--- src/rtl/mod_exp_ctrl_pkg.sv ---
// mod_exp_ctrl_pkg: shared state encoding and default widths for the modular exponentiation controller
package mod_exp_ctrl_pkg;
   localparam int DEF_WIDTH = 32;
   localparam int DEF_EXP_WIDTH = 32;
   typedef enum logic [2:0] {IDLE, PRE, SCAN, SQR, MUL, POST, DONE} state_t;
endpackage

--- src/rtl/mod_exp_ctrl_if.sv ---
// mod_exp_ctrl_if: request/response and Montgomery multiplier signals of the exponentiation controller
interface mod_exp_ctrl_if
   import mod_exp_ctrl_pkg::*;
#(
   parameter int WIDTH = DEF_WIDTH,
   parameter int EXP_WIDTH = DEF_EXP_WIDTH
);
   logic start;
   logic [WIDTH-1:0] base;
   logic [EXP_WIDTH-1:0] exp;
   logic [WIDTH-1:0] n;
   logic [WIDTH-1:0] r2;
   logic busy;
   logic done;
   logic err;
   logic [WIDTH-1:0] result;
   logic mm_start;
   logic [WIDTH-1:0] mm_a;
   logic [WIDTH-1:0] mm_b;
   logic [WIDTH-1:0] mm_n;
   logic [WIDTH-1:0] mm_y;
   logic mm_done;
   modport master (
      output start, base, exp, n, r2, mm_y, mm_done,
      input busy, done, err, result, mm_start, mm_a, mm_b, mm_n
   );
   modport slave (
      input start, base, exp, n, r2, mm_y, mm_done,
      output busy, done, err, result, mm_start, mm_a, mm_b, mm_n
   );
endinterface

--- src/rtl/mod_exp_ctrl.sv ---
// mod_exp_ctrl: left-to-right square-and-multiply sequencer driving an external Montgomery multiplier
module mod_exp_ctrl
   import mod_exp_ctrl_pkg::*;
#(
   parameter int WIDTH = DEF_WIDTH,
   parameter int EXP_WIDTH = DEF_EXP_WIDTH
) (
   input logic clk,
   input logic rst,
   mod_exp_ctrl_if.slave bus
);
   localparam int IW = $clog2(EXP_WIDTH);
   state_t state, state_d;
   logic wait_q, wait_d;
   logic [IW-1:0] idx;
   logic [WIDTH-1:0] base_q, n_q, r2_q, bm, acc, result_q;
   logic [EXP_WIDTH-1:0] exp_q;
   logic err_q, n_bad, exp_zero, op, cap, last, bit_q;
   assign n_bad = ~n_q[0] | (n_q == WIDTH'(1));
   assign exp_zero = exp_q == '0;
   assign op = state inside {PRE, SQR, MUL, POST};
   assign cap = op & wait_q & bus.mm_done;
   assign last = idx == '0;
   assign bit_q = exp_q[idx];
   // wait_q marks the post-launch cycles, so a same-cycle mm_done is never taken as a result
   assign wait_d = op & (bus.mm_start | (wait_q & ~bus.mm_done));
   assign bus.mm_start = op & ~wait_q & ~(state == PRE & (n_bad | exp_zero));
   assign bus.mm_a = state == PRE ? base_q : (state inside {SQR, MUL, POST}) ? acc : '0;
   assign bus.mm_b = state == PRE ? r2_q : state == SQR ? acc : state == MUL ? bm :
                     state == POST ? WIDTH'(1) : '0;
   assign bus.mm_n = n_q;
   assign bus.busy = state != IDLE & state != DONE;
   assign bus.done = state == DONE;
   assign bus.err = err_q;
   assign bus.result = result_q;
   always_comb begin
      state_d = state;
      case (state)
         IDLE: state_d = bus.start ? PRE : IDLE;
         PRE: state_d = (n_bad | exp_zero) ? DONE : cap ? SCAN : PRE;
         SCAN: state_d = ~bit_q ? SCAN : last ? POST : SQR;
         SQR: state_d = ~cap ? SQR : bit_q ? MUL : last ? POST : SQR;
         MUL: state_d = ~cap ? MUL : last ? POST : SQR;
         POST: state_d = cap ? DONE : POST;
         DONE: state_d = IDLE;
         default: state_d = IDLE;
      endcase
   end
   always_ff @(posedge clk) begin
      if (rst) begin
         state <= IDLE;
         wait_q <= 1'b0;
         idx <= '0;
         base_q <= '0;
         exp_q <= '0;
         n_q <= '0;
         r2_q <= '0;
         bm <= '0;
         acc <= '0;
         result_q <= '0;
         err_q <= 1'b0;
      end else begin
         state <= state_d;
         wait_q <= wait_d;
         if (state == IDLE & bus.start) begin
            base_q <= bus.base;
            exp_q <= bus.exp;
            n_q <= bus.n;
            r2_q <= bus.r2;
            idx <= IW'(EXP_WIDTH - 1);
            result_q <= '0;
            err_q <= 1'b0;
         end
         if (state == PRE & n_bad) err_q <= 1'b1;
         if (state == PRE & ~n_bad & exp_zero) result_q <= WIDTH'(1);
         if (state == PRE & cap) bm <= bus.mm_y;
         if (state == SCAN & bit_q) acc <= bm;
         if ((state == SQR | state == MUL) & cap) acc <= bus.mm_y;
         if (state == POST & cap) result_q <= bus.mm_y;
         // a set bit in SQR keeps idx for the following MUL; idx never wraps below 0
         if (~last & (state == SCAN | (state == SQR & cap & ~bit_q) | (state == MUL & cap)))
            idx <= idx - 1'b1;
      end
   end
endmodule

--- src/flat_wrapper.sv ---
// flat-port wrapper written by rule: the top's interface ports become plain ports
module mod_exp_ctrl_flat import mod_exp_ctrl_pkg::*;
#(
   parameter int WIDTH = DEF_WIDTH,
   parameter int EXP_WIDTH = DEF_EXP_WIDTH
)
  (clk, rst, bus_start, bus_base, bus_exp, bus_n, bus_r2, bus_mm_y, bus_mm_done, bus_busy, bus_done, bus_err, bus_result, bus_mm_start, bus_mm_a, bus_mm_b, bus_mm_n);
  mod_exp_ctrl_if #(.WIDTH(WIDTH), .EXP_WIDTH(EXP_WIDTH)) bus_i ();
  input logic clk;
  input logic rst;
  input wire logic [$bits(bus_i.start)-1:0] bus_start;
  input wire logic [$bits(bus_i.base)-1:0] bus_base;
  input wire logic [$bits(bus_i.exp)-1:0] bus_exp;
  input wire logic [$bits(bus_i.n)-1:0] bus_n;
  input wire logic [$bits(bus_i.r2)-1:0] bus_r2;
  input wire logic [$bits(bus_i.mm_y)-1:0] bus_mm_y;
  input wire logic [$bits(bus_i.mm_done)-1:0] bus_mm_done;
  output wire logic [$bits(bus_i.busy)-1:0] bus_busy;
  output wire logic [$bits(bus_i.done)-1:0] bus_done;
  output wire logic [$bits(bus_i.err)-1:0] bus_err;
  output wire logic [$bits(bus_i.result)-1:0] bus_result;
  output wire logic [$bits(bus_i.mm_start)-1:0] bus_mm_start;
  output wire logic [$bits(bus_i.mm_a)-1:0] bus_mm_a;
  output wire logic [$bits(bus_i.mm_b)-1:0] bus_mm_b;
  output wire logic [$bits(bus_i.mm_n)-1:0] bus_mm_n;
  assign bus_i.start = bus_start;
  assign bus_i.base = bus_base;
  assign bus_i.exp = bus_exp;
  assign bus_i.n = bus_n;
  assign bus_i.r2 = bus_r2;
  assign bus_i.mm_y = bus_mm_y;
  assign bus_i.mm_done = bus_mm_done;
  assign bus_busy = bus_i.busy;
  assign bus_done = bus_i.done;
  assign bus_err = bus_i.err;
  assign bus_result = bus_i.result;
  assign bus_mm_start = bus_i.mm_start;
  assign bus_mm_a = bus_i.mm_a;
  assign bus_mm_b = bus_i.mm_b;
  assign bus_mm_n = bus_i.mm_n;
  mod_exp_ctrl #(.WIDTH(WIDTH), .EXP_WIDTH(EXP_WIDTH)) u_core (.clk(clk), .rst(rst), .bus(bus_i));
endmodule
--- config.mk ---
export PLATFORM = ihp-sg13g2
export DESIGN_NAME = mod_exp_ctrl_flat
export DESIGN_NICKNAME = d
export VERILOG_FILES = /design/src/rtl/mod_exp_ctrl_pkg.sv /design/src/rtl/mod_exp_ctrl_if.sv /design/src/rtl/mod_exp_ctrl.sv /design/src/flat_wrapper.sv
export SDC_FILE = /design/constraint.sdc
export NUM_CORES = 1
export LEC_CHECK = 0
export BUFFER_PORTS_ARGS = -buffer_cell sg13g2_buf_2
export CAP_MARGIN = 10
export CORE_UTILIZATION = 59
export DETAILED_ROUTE_END_ITERATION = 6
export GPL_TIMING_DRIVEN = 0
export PLACE_DENSITY = 0.88
export SYNTH_ARGS = -nofsm -noshare
export SYNTH_HDL_FRONTEND = slang
export SYNTH_SLANG_ARGS = --single-unit
--- constraint.sdc ---
create_clock -name clk -period 3.3 [get_ports clk]
set_clock_uncertainty 0.1 [all_clocks]
set_input_delay 0.495 -clock clk [delete_from_list [all_inputs] [get_ports clk]]
set_output_delay 0.495 -clock clk [all_outputs]
set_load 0.005 [all_outputs]
Yosys cells after proc, flatten, opt, wreduce, memory -nomap -nowiden. Index checks and enable logic that the tools add are counted.

Register bits after elaboration: 234. Latch bits: 0. Memory bits (writable): 0. Memory bits (read-only): 0. Input bits: 164. Output and inout bits: 132. Logic and storage cells: 91. Memories kept: 0.

Add/sub/neg operators: 1. Multipliers: 0. Div/mod/pow operators: 0. $lt $le $gt $ge: 1. Equality and inequality tests: 8. Shift operators: 0. Muxes and demuxes: 27. Bitwise operators: 33. Reduce and logical (&&, ||, !) cells: 10.

Operators with widths (number): $mux W32 (10); $eq A32 B1 Y1 const B (1); $logic_not A32 Y1 (1); $and A1 B1 Y1 (20); $mux W3 (6); $pmux W3 S6 (1); $mux W5 (2); $eq A3 B3 Y1 const B (3); $reduce_bool A3 Y1 (3); $not A1 Y1 (7); $eq A3 B2 Y1 const B (2); $lt A5 B6 Y1 const B (1); $or A1 B1 Y1 (6); $reduce_bool A2 Y1 (3); $bmux W1 S5 (1); $logic_not A5 Y1 (1); $mux W1 (5); $sub A5 B1 Y5 const B (1); $mux W2 (2); $reduce_bool A4 Y1 (1); $eq A3 B1 Y1 const B (1); $logic_not A3 Y1 (1); $ne A3 B3 Y1 const B (1).

Longest topological paths before layout. Gate-level depths: netlist of run 1.

Word-level depth: 10. Depth in mapped cells: 11.

Worst setup path before layout of run 1. OpenSTA, ideal clock, no wires.

Path type: input-to-reg. Start: input port bus_mm_done. End: register u_core.idx[2]. Data arrival time: 1450 ps. Data required time: 3062 ps. Slack: 1612 ps. Stages on the path: 9. Buffers on the path: 3. Path through: and2_1 -> buf_1 -> nand3_1 -> buf_4 -> or2_1 -> o21ai_1 -> buf_8 -> mux2_1 -> a221oi_1.

Word-level cells in the longest chain between the ends: 7. Elaborated cells on any way between the ends: 9.

RTL lines: start: declaration (RTL line flat_wrapper.sv:17) `input wire logic [$bits(bus_i.mm_done)-1:0] bus_mm_done;`; $and A1 B1 Y1 (*) (RTL line mod_exp_ctrl.sv:22) `assign cap = op & wait_q & bus.mm_done;`; $and A1 B1 Y1 (2 in a row) (RTL line mod_exp_ctrl.sv:81) `if (~last & (state == SCAN | (state == SQR & cap & ~bit_q) | (state == MUL & cap)))`; $or A1 B1 Y1 (RTL line mod_exp_ctrl.sv:81); $or A1 B1 Y1 (*) (RTL line mod_exp_ctrl.sv:81); $and A1 B1 Y1 (*) (RTL line mod_exp_ctrl.sv:81); $mux W5 or $reduce_bool A2 Y1 (tied branches); end signal: assignment (RTL line mod_exp_ctrl.sv:70) `idx <= IW'(EXP_WIDTH - 1);`; end signal: assignment (RTL line mod_exp_ctrl.sv:82) `idx <= idx - 1'b1;`; end: declaration (RTL line mod_exp_ctrl.sv:15) `logic [IW-1:0] idx;`.

Every way passes the cells marked *; elsewhere a longest branch is shown, timed or not. A chain may end at the register's enable or synchronous reset.

Worst setup path after layout of run 1.
Start: register u_core.state[0]. End: output port bus_mm_a[1].

Word-level cells in the longest chain between the ends: 4. Elaborated cells on any way between the ends: 7.

RTL lines: start: declaration (RTL line mod_exp_ctrl.sv:13) `state_t state, state_d;`; start signal: assignment (RTL line mod_exp_ctrl.sv:63) `state <= state_d;`; $eq A3 B2 Y1 or $eq A3 B3 Y1 (tied branches) (RTL line mod_exp_ctrl.sv:28) `assign bus.mm_a = state == PRE ? base_q : (state inside {SQR, MUL, POST}) ? acc : '0;`; $reduce_bool A3 Y1 (RTL line mod_exp_ctrl.sv:28); $mux W32 (RTL line mod_exp_ctrl.sv:28); $mux W32 (*) (RTL line mod_exp_ctrl.sv:28); end: declaration (RTL line flat_wrapper.sv:23) `output wire logic [$bits(bus_i.mm_a)-1:0] bus_mm_a;`.

Marks and branches as above.

==> summary.txt, run 1 <==
Final layout
  – Layout Cells excl Fill: 2067
  – Antenna cell count: 0
  – Share of layout cells above drive strength 1: 19.1%
  – Layout area overhead: 31.5%
  – Most frequent cells in the layout: nand2_1 (428), buf_2 (329), dfrbpq_1 (234), tiehi (234), a21oi_1 (230)
  – NumNets Final: about 2200
  – Post-layout util: between 70% and 80%
  – Commonest non-fill, non-tap cell in the layout: nand2_1
  – Fin area: 28600 um^2

Global route
  – Grt ovf: 0
  – Vias in the first global route: 12300
  – First-pass GRT wire length: 90300 um
  – Pin count of the biggest net entering global routing: 9
  – Initial antenna violation count: 0
  – Tot GR Track Use: 15.2%

Clock network
  – Clock transition at path regs: 0.03 ns
  – Worst-Skew Late Latency: about 0.29 ns
  – CTS tree: done
  – H-tree depth: 3
  – Sink Count: approximately 230
  – Setup bufs post-CTS: 0
  – Cts hold-fix bufs: 0
  – CTS root buffer: buf_8
  – Post-CTS sizing: 0
  – Buffer depth of the longest clock path: 3
  – Inserted Clock Buffers: 39

Place
  – I/O Buffers: 294
  – DP Area: around 27000 um^2
  – Hpwl dp: 48700 um
  – Placer congestion estimate: 0.609
  – Cell count after placement: 2025

Critical path
  – Bufs and invs on worst path: 8
  – Reg2Reg Setup Slack: 0.86 ns
  – Crit Path Class: reg -> out
  – CP startpoint kind: flop
  – R2r worst-path depth: 12
  – Most used cell along the critical path: buf_1
  – CP max-delay cell: buf_1
  – Crit-path max cell delay: 0.28 ns
  – Crit end category: output pin
  – CP max FO: 8
  – Arrival time worst endpoint: 2.00 ns
  – Top delay family on crit path: buffers and inverters
  – Crit path depth: 11
  – Critical Path, Cell by Cell: buf_4, buf_1, nand2b_1, buf_1, nor2_1, buf_1, buf_1, buf_1, a22oi_1, inv_1, buf_2
  – Worst Path Required: 2.70 ns

Power and ir drop
  – Static Leak: 660 nW
  – Pwr Total: ~0.0097 W
  – VDD IR-drop max: 9760 uV
  – Pwr Density: approximately 340 nW/um^2

Logic synthesis
  – Seq/Total Area, Yosys: 52.7%
  – Netlist Area Pre-Place: around 22000 um^2
  – Avg Cell Area, Syn: roughly 16 um^2
  – Syn Inst Count: 1391
  – Cell variety after synth: 34
  – Warnings, synthesis: 1
  – Post-synthesis register bit count: 234

Drt
  – First-pass iteration count of the detailed router: 5
  – Average wire per standard cell: ~29 um
  – Post-route ant nets: 0
  – Routed WL: 60300 um
  – Drt first-iter violations: 979
  – DR vias: between 10000 and 15000
  – Via density: 6.01
  – DRC: 0

Run status
  – Status: finished clean

Floorplan
  – Core area: 36200 um^2
  – Initial Util: 60.1%
  – Die W: 227 um
  – Total die area: 51500 um^2
  – DIE HEIGHT: between 200 and 250 um
  – Tap Cells: 0
  – FP Rows: 50
  – # IOs: 296

STA
  – Count of final hold-check violations: 0
  – Achievable Freq: 385 MHz
  – Post-route setup TNS: 0 ns
  – Max Slew Vio Count: 0
  – Fin crit share: ~80%
  – RSZ-0062 raised after global routing: false
  – Max transition margin: approximately 85%
  – Actual slew at the worst max-slew pin: ~0.37 ns
  – Min Tclk post-route: 2.59 ns
  – Max-fanout violation count: 0
  – Setup Viol. Count Final: 0

Flow run
  – MaxCap Viol Count: 0

Worst hold path
  – Worst Hold Path Cells: 2
  – Worst min path class: reg -> reg
synthesized netlist by cell type (all sizes together):
cell | n | area (um^2)
a21o | 4 | 50.8
a21oi | 230 | 2090
a221oi | 7 | 102
a22oi | 34 | 369
and2 | 4 | 36.3
and3 | 1 | 12.7
and4 | 2 | 29.0
buf | 123 | 1170
dfrbpq | 234 | 11500
inv | 40 | 225
mux2 | 8 | 151
mux4 | 10 | 381
nand2 | 428 | 3110
nand2b | 6 | 54.4
nand3 | 101 | 916
nand3b | 35 | 445
nor2 | 18 | 134
nor2b | 35 | 318
nor3 | 6 | 54.4
nor4 | 19 | 207
o21ai | 36 | 327
or2 | 6 | 54.4
or3 | 1 | 12.7
or4 | 1 | 14.5
tiehi | 1 | 7.26
xor2 | 1 | 14.5
routing by layer:
layer | track usage [%] | up-vias | wire [um]
Metal1 | - | 6013 | -
Metal2 | 39.0 | 5734 | 30100
Metal3 | 22.6 | 661 | 25200
Metal4 | 0.986 | 18 | 4790
Metal5 | 0 | - | 118
registers in the layout (all words and copies together) (netlist names):
signal,cells
u_core.idx,5
u_core.wait_q,1
u_core.acc,32
u_core.state,3
u_core.exp_q,32
u_core.bus.err,1
u_core.bus.result,32
u_core.bus.mm_n,32
u_core.r2_q,32
u_core.base_q,32
u_core.bm,32
final timing paths:
| path | start | to |
|---|---|---|
| worst max-delay path | u_core.state[0] | bus_mm_a[1] |
| worst min-delay path | u_core.r2_q[13] | u_core.r2_q[13] |
| worst max register to register | u_core.idx[2] | u_core.acc[19] |
| worst min register to register | u_core.r2_q[13] | u_core.r2_q[13] |
per-stage QoR:
stage / hold WS, ns / setup WS (ns)
after CTS: 0.193 / 0.686
after global placement: 0.184 / 1.27
final: 0.196 / 0.706
after detailed placement: 0.187 / 0.878
after global routing: 0.211 / 0.522
after floorplan: 0.176 / 1.61
final cells by class:
type                       count  area [um^2]
timing repair buffer         401         3440
inverter                      40          225
tie                          234         1700
buffer                       123         1170
fill                        1542         7610
multi-input combinational    993         8880
sequential                   234        11500
clock buffer                  42         1710
logic make-up (layout without fill, tap and decap cells):
family / Yosys count / in the layout / share of synthesized area, %
AOI/OAI and AO/OA: 311 / 311 / 13.5
DFF: 234 / 234 / 52.7
other: 1 / 234 / 0.0334
xor gates and xnor gates: 1 / 1 / 0.0668
muxes: 18 / 18 / 2.45
and+or+nand+nor: 663 / 663 / 24.8
buffers and inverters: 163 / 606 / 6.43
tightest hold or removal path, delay by kind of cell (launching register included):
| kind | cells | cell delay [ns] |
|---|---|---|
| AND/OR/NAND/NOR | 1 | 0.03 |
| AO/OA/AOI/OAI | 1 | 0.06 |
| flip-flops | 1 | 0.17 |
power breakdown:
part | switching (W) | total (W) | internal (W)
logic | 0.00156 | 0.00256 | 0.00101
clock network | 0.000861 | 0.00251 | 0.00165
registers | 0.000185 | 0.00463 | 0.00444
Note: power is estimated with default switching activity, not from simulation.
==> inputs of run 2 (changes only) <==
--- a/config.mk
+++ b/config.mk
@@ -7,10 +7,10 @@
 export LEC_CHECK = 0
 export BUFFER_PORTS_ARGS = -buffer_cell sg13g2_buf_2
 export CAP_MARGIN = 10
-export CORE_UTILIZATION = 59
+export CORE_UTILIZATION = 55
 export DETAILED_ROUTE_END_ITERATION = 6
 export GPL_TIMING_DRIVEN = 0
-export PLACE_DENSITY = 0.88
+export PLACE_DENSITY = 0.82
 export SYNTH_ARGS = -nofsm -noshare
 export SYNTH_HDL_FRONTEND = slang
 export SYNTH_SLANG_ARGS = --single-unit
==> constraint.sdc (replaced) <==
create_clock -name clk -period 2.55 [get_ports clk]
set_clock_uncertainty 0.1 [all_clocks]
set_input_delay 0.3825 -clock clk [delete_from_list [all_inputs] [get_ports clk]]
set_output_delay 0.3825 -clock clk [all_outputs]
set_load 0.005 [all_outputs]
==> run 2 against run 1 <==
Against the previous run: non-clock buffer count did not move; critical endpoint is now u_core.acc[27]; count of clock-buffer cells in the layout did not move; highest routed layer is now Metal4; power rose by 29%; final cell count did not move; global-route usage fell by 1.1 points; first-iteration DRC count fell by 11%; largest cell class unchanged.
==> summary.txt, run 2 (same netlist as run 1, synthesis figures left out) <==
Place
  – Placer congestion estimate: between 0.5 and 0.6
  – I/O Buffers: just under 300
  – Hpwl dp: around 48000 um
  – Setup WS pre-CTS: 0.181 ns

Final layout
  – Commonest non-fill, non-tap cell in the layout: nand2_1
  – Fillers: 1810
  – Share of layout cells above drive strength 1: 19.2%
  – Post-layout util: 73.4%
  – Layout area overhead: 31.5%
  – Antenna cell count: 0
  – NumNets Final: 2230
  – Most frequent cells in the layout: nand2_1 (428), buf_2 (330), dfrbpq_1 (234), tiehi (234), a21oi_1 (230)

STA
  – Max transition margin: 85.4%
  – Achievable Freq: 417 MHz
  – Max Slew Vio Count: 0
  – Final WS setup: 0.153 ns
  – RSZ-0062 raised after global routing: false
  – Count of final hold-check violations: 0
  – Post-route setup TNS: 0 ns
  – Fin crit share: 94.0%
  – Max-fanout violation count: 0
  – Min Tclk post-route: ~2.4 ns
  – Actual slew at the worst max-slew pin: 0.367 ns
  – Setup Viol. Count Final: 0
  – WHS: roughly 0.16 ns

Clock network
  – H-tree depth: 3
  – Buffer depth of the longest clock path: 3
  – Inserted Clock Buffers: 39
  – Clock transition at path regs: 0.03 ns
  – CTS root buffer: buf_8
  – Worst-Skew Late Latency: 0.29 ns
  – Cts hold-fix bufs: 0
  – CTS tree: done
  – Setup bufs post-CTS: 0
  – Sink Count: 234

Critical path
  – Worst Path Required: 2.61 ns
  – CP startpoint kind: flop
  – Arrival time worst endpoint: roughly 2.5 ns
  – Crit Path Class: reg -> reg
  – CP max FO: 8
  – Crit end category: flop

Global route
  – Tot GR Track Use: 14.1%
  – Grt ovf: 0
  – Initial antenna violation count: 0
  – Vias in the first global route: 11900
  – Pin count of the biggest net entering global routing: 9
  – First-pass GRT wire length: 88300 um

Drt
  – Routed WL: 59700 um
  – First-pass iteration count of the detailed router: 7
  – Via density: slightly below 6
  – DRC: 0
  – DR vias: roughly 12000
  – Post-route ant nets: 0
  – Average wire per standard cell: about 29 um
  – Drt first-iter violations: 873

Power and ir drop
  – VDD IR-drop max: around 22000 uV
  – Pwr Density: 438 nW/um^2
  – Static Leak: 821 nW

Run status
  – Status: finished clean

Floorplan
  – # IOs: just under 300
  – Die W: 234 um
  – Core area: 39000 um^2
  – Total die area: 54700 um^2
  – Initial Util: 55.8%
  – DIE HEIGHT: roughly 230 um
  – Tap Cells: 0
  – FP Rows: 52

Flow run
  – MaxCap Viol Count: 0

Worst hold path
  – Worst min path class: in -> reg
[run 2: cell count changes in the layout (fill, tap and decap cells not counted)]
cell	previous run	this run
buf_2	329	330
buf_1	177	176
[run 2: area by class of cell]
cell class                 count  area, um^2  share of cell area, %
clock buffer                  42        1710                   5.98
buffer                       123        1170                   4.11
tie                          234        1700                   5.94
inverter                      40         225                  0.787
timing repair buffer         401        3440                   12.0
sequential                   234       11500                   40.1
multi-input combinational    993        8880                   31.0
[run 2: path summary, 6_finish.rpt]
kind,depth (start not counted),startpoint,end,slack (ns)
worst max-delay path,12,u_core.idx[2],u_core.acc[27],0.15
worst min-delay path,3,bus_exp[15],u_core.exp_q[15],0.16
worst max register to register,12,u_core.idx[2],u_core.acc[27],0.15
worst min register to register,2,u_core.r2_q[28],u_core.r2_q[28],0.20
[run 2: routing by layer]
| layer | wire length [um] | GRT usage [%] | up-vias |
|---|---|---|---|
| Metal5 | 0 | 0 | - |
| Metal1 | - | - | 6003 |
| Metal3 | 25500 | 21.3 | 495 |
| Metal2 | 30700 | 36.0 | 5564 |
| Metal4 | 3490 | 0.463 | 0 |
[run 2: where the power goes]
group	internal (W)	total, W	switching (W)
registers	0.00575	0.00599	0.000246
logic	0.00130	0.00328	0.00198
clock network	0.00214	0.00325	0.00111
total	0.00918	0.0125	0.00334
[run 2: worst max-delay path, cell delays in order, from the launching register on]
cell	delay, ns
dfrbpq_1	0.21
buf_16	0.10
buf_1	0.26
mux4_1	0.27
mux2_2	0.12
mux4_1	0.23
and2_1	0.14
buf_8	0.08
buf_1	0.20
buf_4	0.16
buf_1	0.17
nand3b_1	0.12
nand3_1	0.10
[run 2: through the flow]
stage / cell area [um^2] / instances / power [W]
after floorplan: 23400 / 1624 / 0.00791
after global placement: 26100 / 1918 / 0.00892
after detailed placement: 26900 / 2025 / 0.00926
after CTS: 28600 / 2067 / 0.0125
after global routing: 28600 / 2067 / 0.0130
final: 28600 / 2067 / 0.0125
[run 2: timing repair]
| item | CTS | global route |
|---|---|---|
| endpoints found under the hold margin | 0 | 0 |
| setup endpoints to repair | 0 | 24 |
| gates resized for setup | 0 | 1 |
==> inputs of run 3 (changes only) <==
--- a/config.mk
+++ b/config.mk
@@ -7,10 +7,11 @@
 export LEC_CHECK = 0
 export BUFFER_PORTS_ARGS = -buffer_cell sg13g2_buf_2
 export CAP_MARGIN = 10
-export CORE_UTILIZATION = 55
+export CORE_UTILIZATION = 56
+export CTS_BUF_LIST = sg13g2_buf_2
 export DETAILED_ROUTE_END_ITERATION = 6
 export GPL_TIMING_DRIVEN = 0
-export PLACE_DENSITY = 0.82
+export PLACE_DENSITY = 0.84
 export SYNTH_ARGS = -nofsm -noshare
 export SYNTH_HDL_FRONTEND = slang
 export SYNTH_SLANG_ARGS = --single-unit
==> constraint.sdc (replaced) <==
create_clock -name clk -period 2.55 [get_ports clk]
set_clock_uncertainty 0.1 [all_clocks]
set_input_delay 0.3825 -clock clk [delete_from_list [all_inputs] [get_ports clk]]
set_output_delay 0.3825 -clock clk [all_outputs]
set_load 0.1 [all_outputs]
==> run 3 against run 2 <==
Against the previous run: critical path depth shrank 3; sequential power is essentially flat; hold slack lost 0.097 ns; sequential cell count is the same; maximum frequency shrank 2.6%; final cell count grew 10%; utilization grew 7.6 points; sequential share of layout area shrank 2.7 points; largest cell class unchanged; wire length grew 16%; non-clock buffer count grew 160.
==> summary.txt, run 3 (same netlist as run 1, synthesis figures left out) <==
Global route
  – Vias in the first global route: 12300
  – Pin count of the biggest net entering global routing: 9
  – Tot GR Track Use: 14.7%
  – First-pass GRT wire length: 91600 um
  – Initial antenna violation count: 0
  – Grt ovf: 0

Floorplan
  – Tap Cells: 0
  – DIE HEIGHT: 232 um
  – Total die area: around 54000 um^2
  – Core area: 37800 um^2
  – FP Rows: 51
  – # IOs: around 300
  – Initial Util: 57.5%
  – Die W: 232 um

Drt
  – Average wire per standard cell: 30.2 um
  – Post-route ant nets: 0
  – Routed WL: 69000 um
  – DR vias: 13600
  – First-pass iteration count of the detailed router: 5
  – Via density: 5.97
  – DRC: 0
  – Drt first-iter violations: 1405

Power and ir drop
  – Combinational Power Share: 37.8%
  – Pwr Density: around 390 nW/um^2
  – Sw Ratio: between 30% and 40%
  – VDD IR-drop max: 8190 uV
  – Clk pwr share: 12.4%
  – Sequential Power Share: between 40% and 50%
  – Sw Pwr: 0.00419 W
  – P_int: 0.00777 W
  – Static Leak: 686 nW

Place
  – Hpwl dp: 48600 um
  – Setup WS pre-CTS: 0.212 ns
  – Placer congestion estimate: 0.594
  – I/O Buffers: roughly 290

Critical path
  – CP startpoint kind: flop
  – Worst Path Required: ~2.1 ns
  – Reg2Reg Setup Slack: between 0.15 and 0.2 ns
  – Crit end category: output pin
  – Arrival time worst endpoint: slightly below 2 ns
  – Crit Path Class: reg -> out
  – RR Endpoint: u_core.acc[13]
  – CP max FO: 8
  – R2r worst-path depth: 12
  – Critical R2R Launch: u_core.idx[2]

Flow run
  – MaxCap Viol Count: 0

STA
  – Setup Viol. Count Final: 0
  – Max-fanout violation count: 0
  – Max Slew Vio Count: 0
  – Actual slew at the worst max-slew pin: 0.409 ns
  – Min Tclk post-route: 2.46 ns
  – Max transition margin: a little over four fifths
  – Achievable Freq: 406 MHz
  – Fin crit share: 96.5%
  – Final WS setup: 0.0892 ns
  – Post-route setup TNS: 0 ns
  – Count of final hold-check violations: 0

Final layout
  – Antenna cell count: 0
  – Post-layout util: about four fifths
  – Share of layout cells above drive strength 1: 19.5%
  – Commonest non-fill, non-tap cell in the layout: nand2_1
  – NumNets Final: between 2000 and 2500
  – Most frequent cells in the layout: nand2_1 (427), buf_2 (366), dfrbpq_1 (234), tiehi (234), a21oi_1 (230)
  – Layout area overhead: 41.0%

Clock network
  – Buffer depth of the longest clock path: 3
  – CTS root buffer: buf_2
  – Clock transition at path regs: 0.06 ns
  – Inserted Clock Buffers: 64
  – Sink Count: around 230
  – H-tree depth: 3
  – Worst-Skew Late Latency: 0.46 ns
  – CTS tree: done

Run status
  – Status: finished clean

Worst hold path
  – Worst min path class: in -> reg
  – Hold path startpoint: bus_r2[10]
  – Worst Hold Path Cells: 3
  – Hold path endpoint: u_core.r2_q[10]
==> run 3: changes by cell type in the layout (fill, tap and decap cells not counted), moves of 20 or more <==
cell and change:
buf_1 -20, buf_4 +41, dlygate4sd3_1 +159, inv_1 +30, buf_16 -33, buf_2 +36
==> run 3: worst max-delay path: stages, from the launching register on <==
cell	delay [ns]
dfrbpq_1	0.20
buf_4	0.10
buf_2	0.12
buf_1	0.13
buf_4	0.15
buf_1	0.13
buf_2	0.16
a21oi_1	0.10
o21ai_1	0.19
buf_4	0.24
==> run 3: metal layers <==
metal	vias up	wire (um)	track usage, %
Metal1	6393	-	-
Metal2	6384	34700	38.0
Metal3	833	27800	21.9
Metal4	14	6390	0.825
Metal5	-	89	0
==> run 3: layout make-up <==
| cell class | instances | area [um^2] |
|---|---|---|
| inverter | 40 | 225 |
| multi-input combinational | 993 | 8890 |
| fill | 1448 | 7190 |
| buffer | 123 | 1180 |
| tie | 234 | 1700 |
| sequential | 234 | 11500 |
| clock inverter | 32 | 178 |
| clock buffer | 65 | 590 |
| timing repair buffer | 561 | 6430 |
==> run 3: what timing repair did <==
item / 4_1_cts / 5_1_grt
endpoints found under the setup margin: 54 / 52
endpoints found under the hold margin: 41 / 150
setup buffers: 0 / 1
resized for setup: 41 / 43
hold buffers: 41 / 118
pin swaps: 0 / 3
==> run 3: worst max-delay path by stage <==
| stage | from | endpoint | slack [ns] | depth (start not counted) |
|---|---|---|---|---|
| after floorplan | u_core.bus.mm_n[19] | bus_mm_start | 0.19 | 5 |
| after global placement | u_core.state[2] | bus_mm_a[3] | 0.52 | 9 |
| after detailed placement | u_core.idx[2] | u_core.acc[13] | 0.21 | 12 |
| after CTS | u_core.state[0] | bus_mm_b[26] | 0.004 | 10 |
| after global routing | u_core.state[0] | bus_mm_a[8] | -0.06 | 11 |
| final | u_core.state[1] | bus_mm_b[11] | 0.09 | 9 |
==> run 3: power groups by stage <==
stage | registers, W | clock network, W | logic (W)
after floorplan | 0.00637 | 0 | 0.00241
after global placement | 0.00601 | 0 | 0.00377
after detailed placement | 0.00604 | 0 | 0.00409
after CTS | 0.00595 | 0.00143 | 0.00419
after global routing | 0.00599 | 0.00164 | 0.00478
final | 0.00596 | 0.00149 | 0.00452
==> run 3: stage by stage <==
step / instances / hold slack [ns] / area, um^2 / total power, W
floorplan: 1624 / 0.176 / 23400 / 0.00877
global placement: 1918 / 0.185 / 26100 / 0.00978
detailed placement: 2025 / 0.187 / 26900 / 0.0101
CTS: 2163 / 0.000194 / 28500 / 0.0116
global route: 2282 / 0.0123 / 30700 / 0.0124
finish: 2282 / 0.0612 / 30700 / 0.0120
